[config.mk]
export PLATFORM = asap7
export DESIGN_NAME = bus_txn_scheduler_flat
export DESIGN_NICKNAME = d
export VERILOG_FILES = /design/src/rtl/bus_txn_scheduler_if.sv /design/src/rtl/bus_txn_scheduler.sv /design/src/flat_wrapper.sv
export SDC_FILE = /design/constraint.sdc
export NUM_CORES = 1
export LEC_CHECK = 0
export ABC_AREA = 1
export ABC_CLOCK_PERIOD_IN_PS = 260
export BUFFER_PORTS_ARGS = -buffer_cell BUFx2_ASAP7_75t_R
export CAP_MARGIN = 25
export CORE_MARGIN = 2
export CORE_UTILIZATION = 37
export CORNER = TC
export DETAILED_ROUTE_END_ITERATION = 12
export PLACE_DENSITY = 0.82
export SETUP_SLACK_MARGIN = 30.0
export SLEW_MARGIN = 20
export SYNTH_ARGS = -nofsm -noshare
export SYNTH_HDL_FRONTEND = slang
export SYNTH_SLANG_ARGS = --single-unit
[constraint.sdc]
# times in ps, capacitances in fF
create_clock -name clk -period 260 [get_ports clk]
set_clock_uncertainty 10 [all_clocks]
set_input_delay 52 -clock clk [delete_from_list [all_inputs] [get_ports clk]]
set_output_delay 52 -clock clk [all_outputs]
set_load 2 [all_outputs]
[src/rtl/bus_txn_scheduler_if.sv]
// rtl/bus_txn_scheduler_if.sv - cache-side and Sysbus-side handshake bundle for bus_txn_scheduler
//  ic_*  : I-cache request/response handshake (reqcyc, req, reqtag, reqack, respcyc, respack)
//  dc_*  : D-cache request/response handshake (same set)
//  bus_* : Sysbus request/response handshake (reqcyc, req, reqtag, reqack, respcyc, respack, resptag)
//  modport master : the scheduler (drives bus_req* toward Sysbus, acks/responses toward caches)
//  modport slave  : the environment (caches plus Sysbus)
interface bus_txn_scheduler_if #(
    parameter int BUS_DATA_WIDTH = 64,
    parameter int BUS_TAG_WIDTH  = 13
);
    logic                      ic_reqcyc;
    logic [BUS_DATA_WIDTH-1:0] ic_req;
    logic [BUS_TAG_WIDTH-1:0]  ic_reqtag;
    logic                      ic_reqack;
    logic                      ic_respcyc;
    logic                      ic_respack;

    logic                      dc_reqcyc;
    logic [BUS_DATA_WIDTH-1:0] dc_req;
    logic [BUS_TAG_WIDTH-1:0]  dc_reqtag;
    logic                      dc_reqack;
    logic                      dc_respcyc;
    logic                      dc_respack;

    logic                      bus_reqcyc;
    logic [BUS_DATA_WIDTH-1:0] bus_req;
    logic [BUS_TAG_WIDTH-1:0]  bus_reqtag;
    logic                      bus_reqack;
    logic                      bus_respcyc;
    logic                      bus_respack;
    logic [BUS_TAG_WIDTH-1:0]  bus_resptag;

    modport master (
        input  ic_reqcyc, ic_req, ic_reqtag, ic_respack,
        output ic_reqack, ic_respcyc,
        input  dc_reqcyc, dc_req, dc_reqtag, dc_respack,
        output dc_reqack, dc_respcyc,
        output bus_reqcyc, bus_req, bus_reqtag, bus_respack,
        input  bus_reqack, bus_respcyc, bus_resptag
    );

    modport slave (
        output ic_reqcyc, ic_req, ic_reqtag, ic_respack,
        input  ic_reqack, ic_respcyc,
        output dc_reqcyc, dc_req, dc_reqtag, dc_respack,
        input  dc_reqack, dc_respcyc,
        input  bus_reqcyc, bus_req, bus_reqtag, bus_respack,
        output bus_reqack, bus_respcyc, bus_resptag
    );
endinterface

[src/rtl/bus_txn_scheduler.sv]
// rtl/bus_txn_scheduler.sv - round-robin whole-transaction sharing of the Sysbus port between I-cache and D-cache
//  clk       : clock, all state on posedge
//  reset     : synchronous active-low reset
//  bif       : bus_txn_scheduler_if.master (ic_*, dc_*, bus_* handshakes)
//  sched_err : one-cycle pulse on read-response timeout
//  Optional feature macro: SCHED_TIMEOUT_EN (read-response idle timeout; sched_err tied 0 without it)
module bus_txn_scheduler #(
    parameter int BUS_DATA_WIDTH = 64,
    parameter int BUS_TAG_WIDTH  = 13,
    parameter int BEATS          = 8,
    parameter int TIMEOUT        = 1023
) (
    input  logic                  clk,
    input  logic                  reset,
    bus_txn_scheduler_if.master   bif,
    output logic                  sched_err
);
    localparam int CW = $clog2(BEATS) + 1;

    typedef enum logic [1:0] {
        ST_IDLE,
        ST_ADDR,
        ST_WDATA,
        ST_RRESP
    } state_t;

    state_t                   state, state_nx;
    logic                     owner_dc, owner_dc_nx;
    logic                     last_dc, last_dc_nx;
    logic [CW-1:0]            beat_cnt, beat_cnt_nx;
    logic [BUS_TAG_WIDTH-1:0] tag_q, tag_nx;

    logic                      own_reqcyc;
    logic [BUS_DATA_WIDTH-1:0] own_req;
    logic [BUS_TAG_WIDTH-1:0]  own_reqtag;
    logic                      own_respack;
    logic                      resp_valid;
    logic                      resp_beat;
    logic                      last_beat;

    assign own_reqcyc  = owner_dc ? bif.dc_reqcyc  : bif.ic_reqcyc;
    assign own_req     = owner_dc ? bif.dc_req     : bif.ic_req;
    assign own_reqtag  = owner_dc ? bif.dc_reqtag  : bif.ic_reqtag;
    assign own_respack = owner_dc ? bif.dc_respack : bif.ic_respack;

    // Responses carrying a foreign tag belong to nobody here and are ignored.
    assign resp_valid = bif.bus_respcyc && (bif.bus_resptag == tag_q);
    assign resp_beat  = (state == ST_RRESP) && resp_valid && own_respack;
    assign last_beat  = (beat_cnt == CW'(BEATS - 1));

`ifdef SCHED_TIMEOUT_EN
    localparam int TOW = $clog2(TIMEOUT + 1);
    logic [TOW-1:0] idle_cnt;
    logic           timeout_hit;

    assign timeout_hit = (state == ST_RRESP) && !resp_beat && (idle_cnt == TOW'(TIMEOUT - 1));

    always_ff @(posedge clk) begin
        if (!reset) begin
            idle_cnt  <= '0;
            sched_err <= 1'b0;
        end else begin
            sched_err <= timeout_hit;
            if (state != ST_RRESP || resp_beat) begin
                idle_cnt <= '0;
            end else begin
                idle_cnt <= idle_cnt + 1'b1;
            end
        end
    end
`else
    assign sched_err = 1'b0;
`endif

    always_ff @(posedge clk) begin
        if (!reset) begin
            state    <= ST_IDLE;
            owner_dc <= 1'b0;
            last_dc  <= 1'b0;
            beat_cnt <= '0;
            tag_q    <= '0;
        end else begin
            state    <= state_nx;
            owner_dc <= owner_dc_nx;
            last_dc  <= last_dc_nx;
            beat_cnt <= beat_cnt_nx;
            tag_q    <= tag_nx;
        end
    end

    always_comb begin
        state_nx        = state;
        owner_dc_nx     = owner_dc;
        last_dc_nx      = last_dc;
        beat_cnt_nx     = beat_cnt;
        tag_nx          = tag_q;
        bif.bus_reqcyc  = 1'b0;
        bif.bus_req     = '0;
        bif.bus_reqtag  = '0;
        bif.bus_respack = 1'b0;
        bif.ic_reqack   = 1'b0;
        bif.dc_reqack   = 1'b0;
        bif.ic_respcyc  = 1'b0;
        bif.dc_respcyc  = 1'b0;

        case (state)
            ST_IDLE: begin
                // Grant is registered; on contention the master that did not win last time goes next.
                if (bif.ic_reqcyc || bif.dc_reqcyc) begin
                    owner_dc_nx = (bif.ic_reqcyc && bif.dc_reqcyc) ? !last_dc : bif.dc_reqcyc;
                    last_dc_nx  = owner_dc_nx;
                    state_nx    = ST_ADDR;
                end
            end
            ST_ADDR: begin
                bif.bus_reqcyc = own_reqcyc;
                bif.bus_req    = own_req;
                bif.bus_reqtag = own_reqtag;
                bif.ic_reqack  = !owner_dc && bif.bus_reqack;
                bif.dc_reqack  = owner_dc && bif.bus_reqack;
                if (!own_reqcyc) begin
                    state_nx = ST_IDLE;
                end else if (bif.bus_reqack) begin
                    tag_nx      = own_reqtag;
                    beat_cnt_nx = '0;
                    state_nx    = own_reqtag[BUS_TAG_WIDTH-1] ? ST_RRESP : ST_WDATA;
                end
            end
            ST_WDATA: begin
                bif.bus_reqcyc = own_reqcyc;
                bif.bus_req    = own_req;
                bif.bus_reqtag = own_reqtag;
                bif.ic_reqack  = !owner_dc && bif.bus_reqack;
                bif.dc_reqack  = owner_dc && bif.bus_reqack;
                if (own_reqcyc && bif.bus_reqack) begin
                    beat_cnt_nx = beat_cnt + 1'b1;
                    if (last_beat) begin
                        state_nx = ST_IDLE;
                    end
                end
            end
            ST_RRESP: begin
                bif.ic_respcyc  = !owner_dc && resp_valid;
                bif.dc_respcyc  = owner_dc && resp_valid;
                bif.bus_respack = resp_valid && own_respack;
                if (resp_beat) begin
                    beat_cnt_nx = beat_cnt + 1'b1;
                    if (last_beat) begin
                        state_nx = ST_IDLE;
                    end
                end
`ifdef SCHED_TIMEOUT_EN
                else if (timeout_hit) begin
                    state_nx = ST_IDLE;
                end
`endif
            end
            default: begin
                state_nx = ST_IDLE;
            end
        endcase
    end
endmodule

[src/flat_wrapper.sv]
// flat-port wrapper written by rule: the top's interface ports become plain ports
module bus_txn_scheduler_flat 
#(
    parameter int BUS_DATA_WIDTH = 64,
    parameter int BUS_TAG_WIDTH  = 13,
    parameter int BEATS          = 8,
    parameter int TIMEOUT        = 1023
)
  (clk, reset, sched_err, bif_ic_reqcyc, bif_ic_req, bif_ic_reqtag, bif_ic_respack, bif_ic_reqack, bif_ic_respcyc, bif_dc_reqcyc, bif_dc_req, bif_dc_reqtag, bif_dc_respack, bif_dc_reqack, bif_dc_respcyc, bif_bus_reqcyc, bif_bus_req, bif_bus_reqtag, bif_bus_respack, bif_bus_reqack, bif_bus_respcyc, bif_bus_resptag);
  bus_txn_scheduler_if #(.BUS_DATA_WIDTH(BUS_DATA_WIDTH), .BUS_TAG_WIDTH(BUS_TAG_WIDTH)) bif_i ();
  input  logic clk;
  input  logic reset;
  output logic sched_err;
  input wire logic [$bits(bif_i.ic_reqcyc)-1:0] bif_ic_reqcyc;
  input wire logic [$bits(bif_i.ic_req)-1:0] bif_ic_req;
  input wire logic [$bits(bif_i.ic_reqtag)-1:0] bif_ic_reqtag;
  input wire logic [$bits(bif_i.ic_respack)-1:0] bif_ic_respack;
  output wire logic [$bits(bif_i.ic_reqack)-1:0] bif_ic_reqack;
  output wire logic [$bits(bif_i.ic_respcyc)-1:0] bif_ic_respcyc;
  input wire logic [$bits(bif_i.dc_reqcyc)-1:0] bif_dc_reqcyc;
  input wire logic [$bits(bif_i.dc_req)-1:0] bif_dc_req;
  input wire logic [$bits(bif_i.dc_reqtag)-1:0] bif_dc_reqtag;
  input wire logic [$bits(bif_i.dc_respack)-1:0] bif_dc_respack;
  output wire logic [$bits(bif_i.dc_reqack)-1:0] bif_dc_reqack;
  output wire logic [$bits(bif_i.dc_respcyc)-1:0] bif_dc_respcyc;
  output wire logic [$bits(bif_i.bus_reqcyc)-1:0] bif_bus_reqcyc;
  output wire logic [$bits(bif_i.bus_req)-1:0] bif_bus_req;
  output wire logic [$bits(bif_i.bus_reqtag)-1:0] bif_bus_reqtag;
  output wire logic [$bits(bif_i.bus_respack)-1:0] bif_bus_respack;
  input wire logic [$bits(bif_i.bus_reqack)-1:0] bif_bus_reqack;
  input wire logic [$bits(bif_i.bus_respcyc)-1:0] bif_bus_respcyc;
  input wire logic [$bits(bif_i.bus_resptag)-1:0] bif_bus_resptag;
  assign bif_i.ic_reqcyc = bif_ic_reqcyc;
  assign bif_i.ic_req = bif_ic_req;
  assign bif_i.ic_reqtag = bif_ic_reqtag;
  assign bif_i.ic_respack = bif_ic_respack;
  assign bif_ic_reqack = bif_i.ic_reqack;
  assign bif_ic_respcyc = bif_i.ic_respcyc;
  assign bif_i.dc_reqcyc = bif_dc_reqcyc;
  assign bif_i.dc_req = bif_dc_req;
  assign bif_i.dc_reqtag = bif_dc_reqtag;
  assign bif_i.dc_respack = bif_dc_respack;
  assign bif_dc_reqack = bif_i.dc_reqack;
  assign bif_dc_respcyc = bif_i.dc_respcyc;
  assign bif_bus_reqcyc = bif_i.bus_reqcyc;
  assign bif_bus_req = bif_i.bus_req;
  assign bif_bus_reqtag = bif_i.bus_reqtag;
  assign bif_bus_respack = bif_i.bus_respack;
  assign bif_i.bus_reqack = bif_bus_reqack;
  assign bif_i.bus_respcyc = bif_bus_respcyc;
  assign bif_i.bus_resptag = bif_bus_resptag;
  bus_txn_scheduler #(.BUS_DATA_WIDTH(BUS_DATA_WIDTH), .BUS_TAG_WIDTH(BUS_TAG_WIDTH), .BEATS(BEATS), .TIMEOUT(TIMEOUT)) u_core (.clk(clk), .reset(reset), .bif(bif_i), .sched_err(sched_err));
endmodule
# Yosys cells after proc, flatten, opt, wreduce, memory -nomap -nowiden
# Cells that the tools add are included.
# totals
register_bits	20
out_inout_bits	84
word_cells	61
# classes
add_sub_neg	1
n_eq_ne	11
mux	26
reduce_logical	19
# op_table
cell	count
$mux 64	2
$mux 13	2
$mux 4	4
$eq 13x13->1	1
$mux 2	6
$pmux 4 s3	1
$logic_and 1x1->1	10
$mux 1	10
$ne 2x1->1 const B	4
$pmux 2 s4	1
$reduce_and 5->1	1
$add 4x1->4 const B	1
$eq 2x2->1 const B	2
$eq 4x3->1 const B	1
$reduce_and 4->1	1
$ne 3x3->1 const B	1
$reduce_and 3->1	1
$reduce_bool 3->1	1
$eq 2x1->1 const B	1
$logic_not 2->1	1
$ne 2x2->1 const B	1
$reduce_and 2->1	1
$reduce_or 2->1	1
$logic_not 1->1	1
$logic_or 1x1->1	1

# Depth between registers and ports, before layout
# logic_depth
ltp_word	6
mapped_depth	9

# Worst setup path before layout
# No wires, ideal clock.
# synth_timing
path_type	register -> output
startpoint	reg u_core.state[1]
endpoint	out bif_bus_req[24]
t_arrival_ps	232.7
required_ps	198.0
path_slack_ps	-34.7
stages_incl_launch_ff	8
n_path_buf	2
path_cell_list	DFFHQNx1 INVx3 NOR2x1 NOR2x2 INVx2 BUFx3 BUFx2 AND2x2
# synth_via
elab_chain_cells	3
# synth_rtl
element	line_no	source
from (decl)	bus_txn_scheduler.sv:27	state_t state, state_nx;
from (signal assigned)	bus_txn_scheduler.sv:83	state <= state_nx;
$eq 2x1->1 or $eq 2x2->1 (tied branches)	bus_txn_scheduler.sv:106	case (state)
$reduce_or 2->1 (no source line) (*)	n/a	
$mux 64 (*)	bus_txn_scheduler.sv:106	
to (decl)	flat_wrapper.sv:27	output wire logic [$bits(bif_i.bus_req)-1:0] bif_bus_req;
# Every way passes the cells marked *; elsewhere a longest branch is shown, timed or not.

# Worst setup path in the final report
# layout_timing
startpoint	reg u_core.owner_dc
endpoint	out bif_bus_req[51]
# layout_via
elab_chain_cells	2
# layout_rtl
element	line_no	source
from (decl)	bus_txn_scheduler.sv:28	logic owner_dc, owner_dc_nx;
from (signal assigned)	bus_txn_scheduler.sv:84	owner_dc <= owner_dc_nx;
$mux 64	bus_txn_scheduler.sv:42	assign own_req = owner_dc ? bif.dc_req : bif.ic_req;
$mux 64	bus_txn_scheduler.sv:106	
# No other way between the ends.

==> results list <==
- TritonCTS built the clock tree.
- Counting every sink on the clock net gives 20.
* Pin count of the biggest net entering global routing: 25
* Setup Slack @ Placement: -16.6 ps
- Total congestion overflow after global routing: 0
- The first detailed-routing pass ran for 4 iterations.
* Count of vias placed by the detailed router: 5032
- Tracing the worst setup path back leads to its startpoint at u_core.owner_dc.
* Buffers from clock root to sink, at most: 2
* Maximum vdd ir drop: about 0.0084 V
* Static power due to leakage: between 70 and 80 nW
- Fraction of layout instances using a drive strength above 1: 69.1%
* Final setup margin: -67.3 ps
* Power per standard cell area: between 15000 and 20000 mW/mm^2
* Buffers & Inverters on Critical Path: 3
* Tcrit/Tclk final: 126%
* Warnings, synthesis: 1
* Final setup vio count: between 100 and 150
- Worst slew margin relative to its limit: 79.1%
- The total count of hold-check failures in the final report came to 0.
- Leading area contributor after synthesis: AND2x2_ASAP7_75t_R
- For this run, design rule violations remaining after detail routing come to 0.
- The first routing iteration left 83 violations.
* Critical Path Max Stage Delay: roughly 65 ps
- Gate count of the mapped netlist: between 400 and 500
- 259 I/O pins were placed.
* Clk pwr share: 4.0%
* Sequential fraction of design power: 9.7%
* Count of nets left with antenna violations after detail routing: 0
- In this run the number of H-tree levels came out at 1.
- In this run the worst hold path is classified as input port to flip-flop.
- Clock latency on the worst-skew pair: 53 ps
- Avg Vias per Cell: between 5 and 6
- In this design, the largest share of critical-path delay is due to buffers and inverters.
- The worst setup path is launched from a flip-flop.
- The checks that failed: negative setup slack.
- Register clock-pin slew on the reported worst setup and hold paths: about 24 ps
- Synthesis inferred 20 register bits.
- Routability-driven placement finished with a final weighted congestion of 0.631.
- CP cell instances: BUFx6f -> BUFx6f -> AND2x2 -> AO21x1 -> AND2x2 -> BUFx2
- Across every metal layer, demand over resource in global routing totals 9.01%.
* Largest driver fanout on the critical path: 17
* Proportion of power drawn by combinational gates: between 80 and 90%
- Worst flop-to-flop path startpoint: u_core.owner_dc
* Biggest area contributors in the synthesized netlist: AND2x2_ASAP7_75t_R (27%), DFFHQNx1_ASAP7_75t_R (13%), AO21x1_ASAP7_75t_R (13%)
* WS Path Type: flip-flop to output port
- At the pin with the least slew margin, the transition time is approximately 67 ps.
* Cell with the biggest individual delay on the critical path: DFFHQNx2_ASAP7_75t_R
- The die is 15.0 um wide.
- Total of hold buffers inserted after clock tree synthesis: 0
* Share of total power consumed by net switching: a little over two fifths
- The floorplan has 40 rows.
- Hold timing on the final database bottoms out at a slack of 20.8 ps.
* CTS Root Buffer Type: BUFx4_ASAP7_75t_R
- The floorplan step defined a die boundary enclosing 225 um^2.
- Initial Util: about two fifths
- Global-route wire length before repair: 2640 um
- After layout, the minimum clock period comes to 327 ps.
- In this run the power spent charging and discharging nets is roughly 0.57 mW.
* Synthesized area: about 45 um^2
- Run status: finished, violations left
- The tool flagged a number of max-cap violations equal to 0.
* Via count of the first global-routing pass: 5199
* Antenna diodes: 0
* DRT Wirelength: 1760 um
- Setup repair after global routing could not meet its margin everywhere.
* Final core occ: 63.1%
* Detailed Place HPWL: 1530 um
* Share of the yosys chip area belonging to registers: 13.0%
- Avg WL per Cell: just over 2 um
* Synth Net Count: ~640
* Buffers on Ports: about 260
- The internal power of the cells totals between 0.7 and 0.8 mW.
- Die outline height: 15.0 um
- The worst setup path is captured at an output port.
- Data on the critical path is required at its endpoint by 198 ps.
* Number of clock buffers inserted by TritonCTS: 3
- Relative to the synthesized area, the layout overhead comes to 65.6%.
* Pins Over Slew Limit: 0
* Total number of nets in the final design: 945
- Timing-limited maximum frequency: 3060 MHz
- Startpoint of the worst hold path: bif_dc_reqcyc
* Data arrival time of the worst path: 265 ps
* Area share of the largest cell type after synthesis: 26.5%
- Core Footprint: 118 um^2
- After synthesis, the netlist uses 30 different library cells.
* Per-instance average area after synthesis: 0.0975 um^2
-- what timing repair did --
item | CTS | global route
setup endpoints to repair | 102 | 102
gates resized for setup | 45 | 22
gates cloned | 3 | 2
pin swaps | 9 | 6
setup buffers | 6 | 6
hold endpoints to repair | 0 | 0
-- power groups by stage --
stage	Combinational (mW)	Sequential [mW]	Clock (mW)
3_3_place_gp	1.02	0.135	0
5_1_grt	1.21	0.131	0.0561
4_1_cts	1.13	0.130	0.0544
2_1_floorplan	0.709	0.138	0
3_5_place_dp	1.03	0.136	0
6_report	1.16	0.130	0.0535
-- stage by stage --
step                      TNS, ps  total power [mW]  cell area (um^2)  std cells
after floorplan              -776             0.847              45.5        460
after global placement       -869              1.16              69.7        828
final                       -5929              1.34              74.3        849
after detailed placement    -1310              1.17              69.7        828
after global routing        -6885              1.40              74.3        849
after CTS                   -5749              1.32              72.7        841
-- cell type report --
type	instances	area, um^2
Multi-Input combinational cell	362	34.9
Fill cell	587	43.5
Tie cell	1	0.0437
Inverter	47	2.22
Clock buffer	3	0.306
Clock inverter	1	0.0729
Tap cell	80	2.33
Timing Repair Buffer	335	28.6
Sequential cell	20	5.85
-- cell usage after synthesis (all sizes together) --
| cell type | instances |
|---|---|
| OA211 | 14 |
| NOR3 | 1 |
| TIELO | 1 |
| OA21 | 18 |
| NAND3 | 2 |
| AND2 | 137 |
| AOI221 | 1 |
| AND4 | 3 |
| XOR2 | 8 |
| OR2 | 1 |
| OAI22 | 1 |
| DFFHQN | 20 |
| NOR2 | 34 |
| OR3 | 1 |
| INV | 47 |
| BUF | 30 |
| AO21 | 66 |
| AOI22 | 4 |
| AOI21 | 11 |
| OAI21 | 6 |
| NAND2 | 49 |
| AND3 | 5 |
-- per-layer routing --
metal | wire length [um] | global-route usage, % | vias to the layer above
M1 | - | - | 2075
M2 | 459 | 13.2 | 2374
M3 | 756 | 17.1 | 413
M4 | 331 | 8.60 | 170
M5 | 207 | 6.03 | 0
M6 | 0 | 0 | 0
M7 | 0 | 0 | -
-- logic make-up (layout without fill, tap and decap cells) --
group                     after synthesis  in the layout  synth area share [%]
AOI/OAI and AO/OA                     121            121                  27.1
xor gates and xnor gates                8              8                  2.86
buffers and inverters                  77            386                  10.3
DFF                                    20             20                  13.0
other                                   1              1                0.0975
and+or+nand+nor                       233            233                  46.7
-- registers in the layout, indices dropped and copies added (netlist names) --
| register | flops |
|---|---|
| u_core.owner_dc | 1 |
| u_core.beat_cnt | 4 |
| u_core.tag_q | 13 |
| u_core.state | 2 |
-- tightest hold or removal path, delay by kind of cell --
family          cells  cell delay (ps)
simple gates        1               15
compound gates      1               19
buf+inv             1               16
-- layout by cell type (no fill, tap or decap), types with 2 or more instances in the layout --
cell / n
AND2x2_ASAP7_75t_R: 131
AND2x4_ASAP7_75t_R: 6
AND3x1_ASAP7_75t_R: 5
AND4x1_ASAP7_75t_R: 3
AO21x1_ASAP7_75t_R: 66
AOI21x1_ASAP7_75t_R: 11
AOI22x1_ASAP7_75t_R: 4
BUFx12f_ASAP7_75t_R: 6
BUFx2_ASAP7_75t_R: 241
BUFx3_ASAP7_75t_R: 58
BUFx4_ASAP7_75t_R: 3
BUFx6f_ASAP7_75t_R: 29
DFFHQNx1_ASAP7_75t_R: 19
INVx1_ASAP7_75t_R: 42
INVx2_ASAP7_75t_R: 2
INVx3_ASAP7_75t_R: 2
NAND2x1_ASAP7_75t_R: 45
NAND2x2_ASAP7_75t_R: 4
NAND3x1_ASAP7_75t_R: 2
NOR2x1_ASAP7_75t_R: 30
NOR2x2_ASAP7_75t_R: 4
OA211x2_ASAP7_75t_R: 14
OA21x2_ASAP7_75t_R: 18
OAI21x1_ASAP7_75t_R: 6
XOR2x2_ASAP7_75t_R: 8
-- worst paths after layout --
| kind | end | depth (start not counted) | slack [ps] |
|---|---|---|---|
| max | bif_bus_req[51] | 6 | -67 |
| min | u_core.owner_dc | 3 | 21 |
| max reg2reg | u_core.tag_q[1] | 11 | -43 |
| min reg2reg | u_core.beat_cnt[3] | 3 | 66 |
Note: power is estimated with default switching activity, not from simulation.
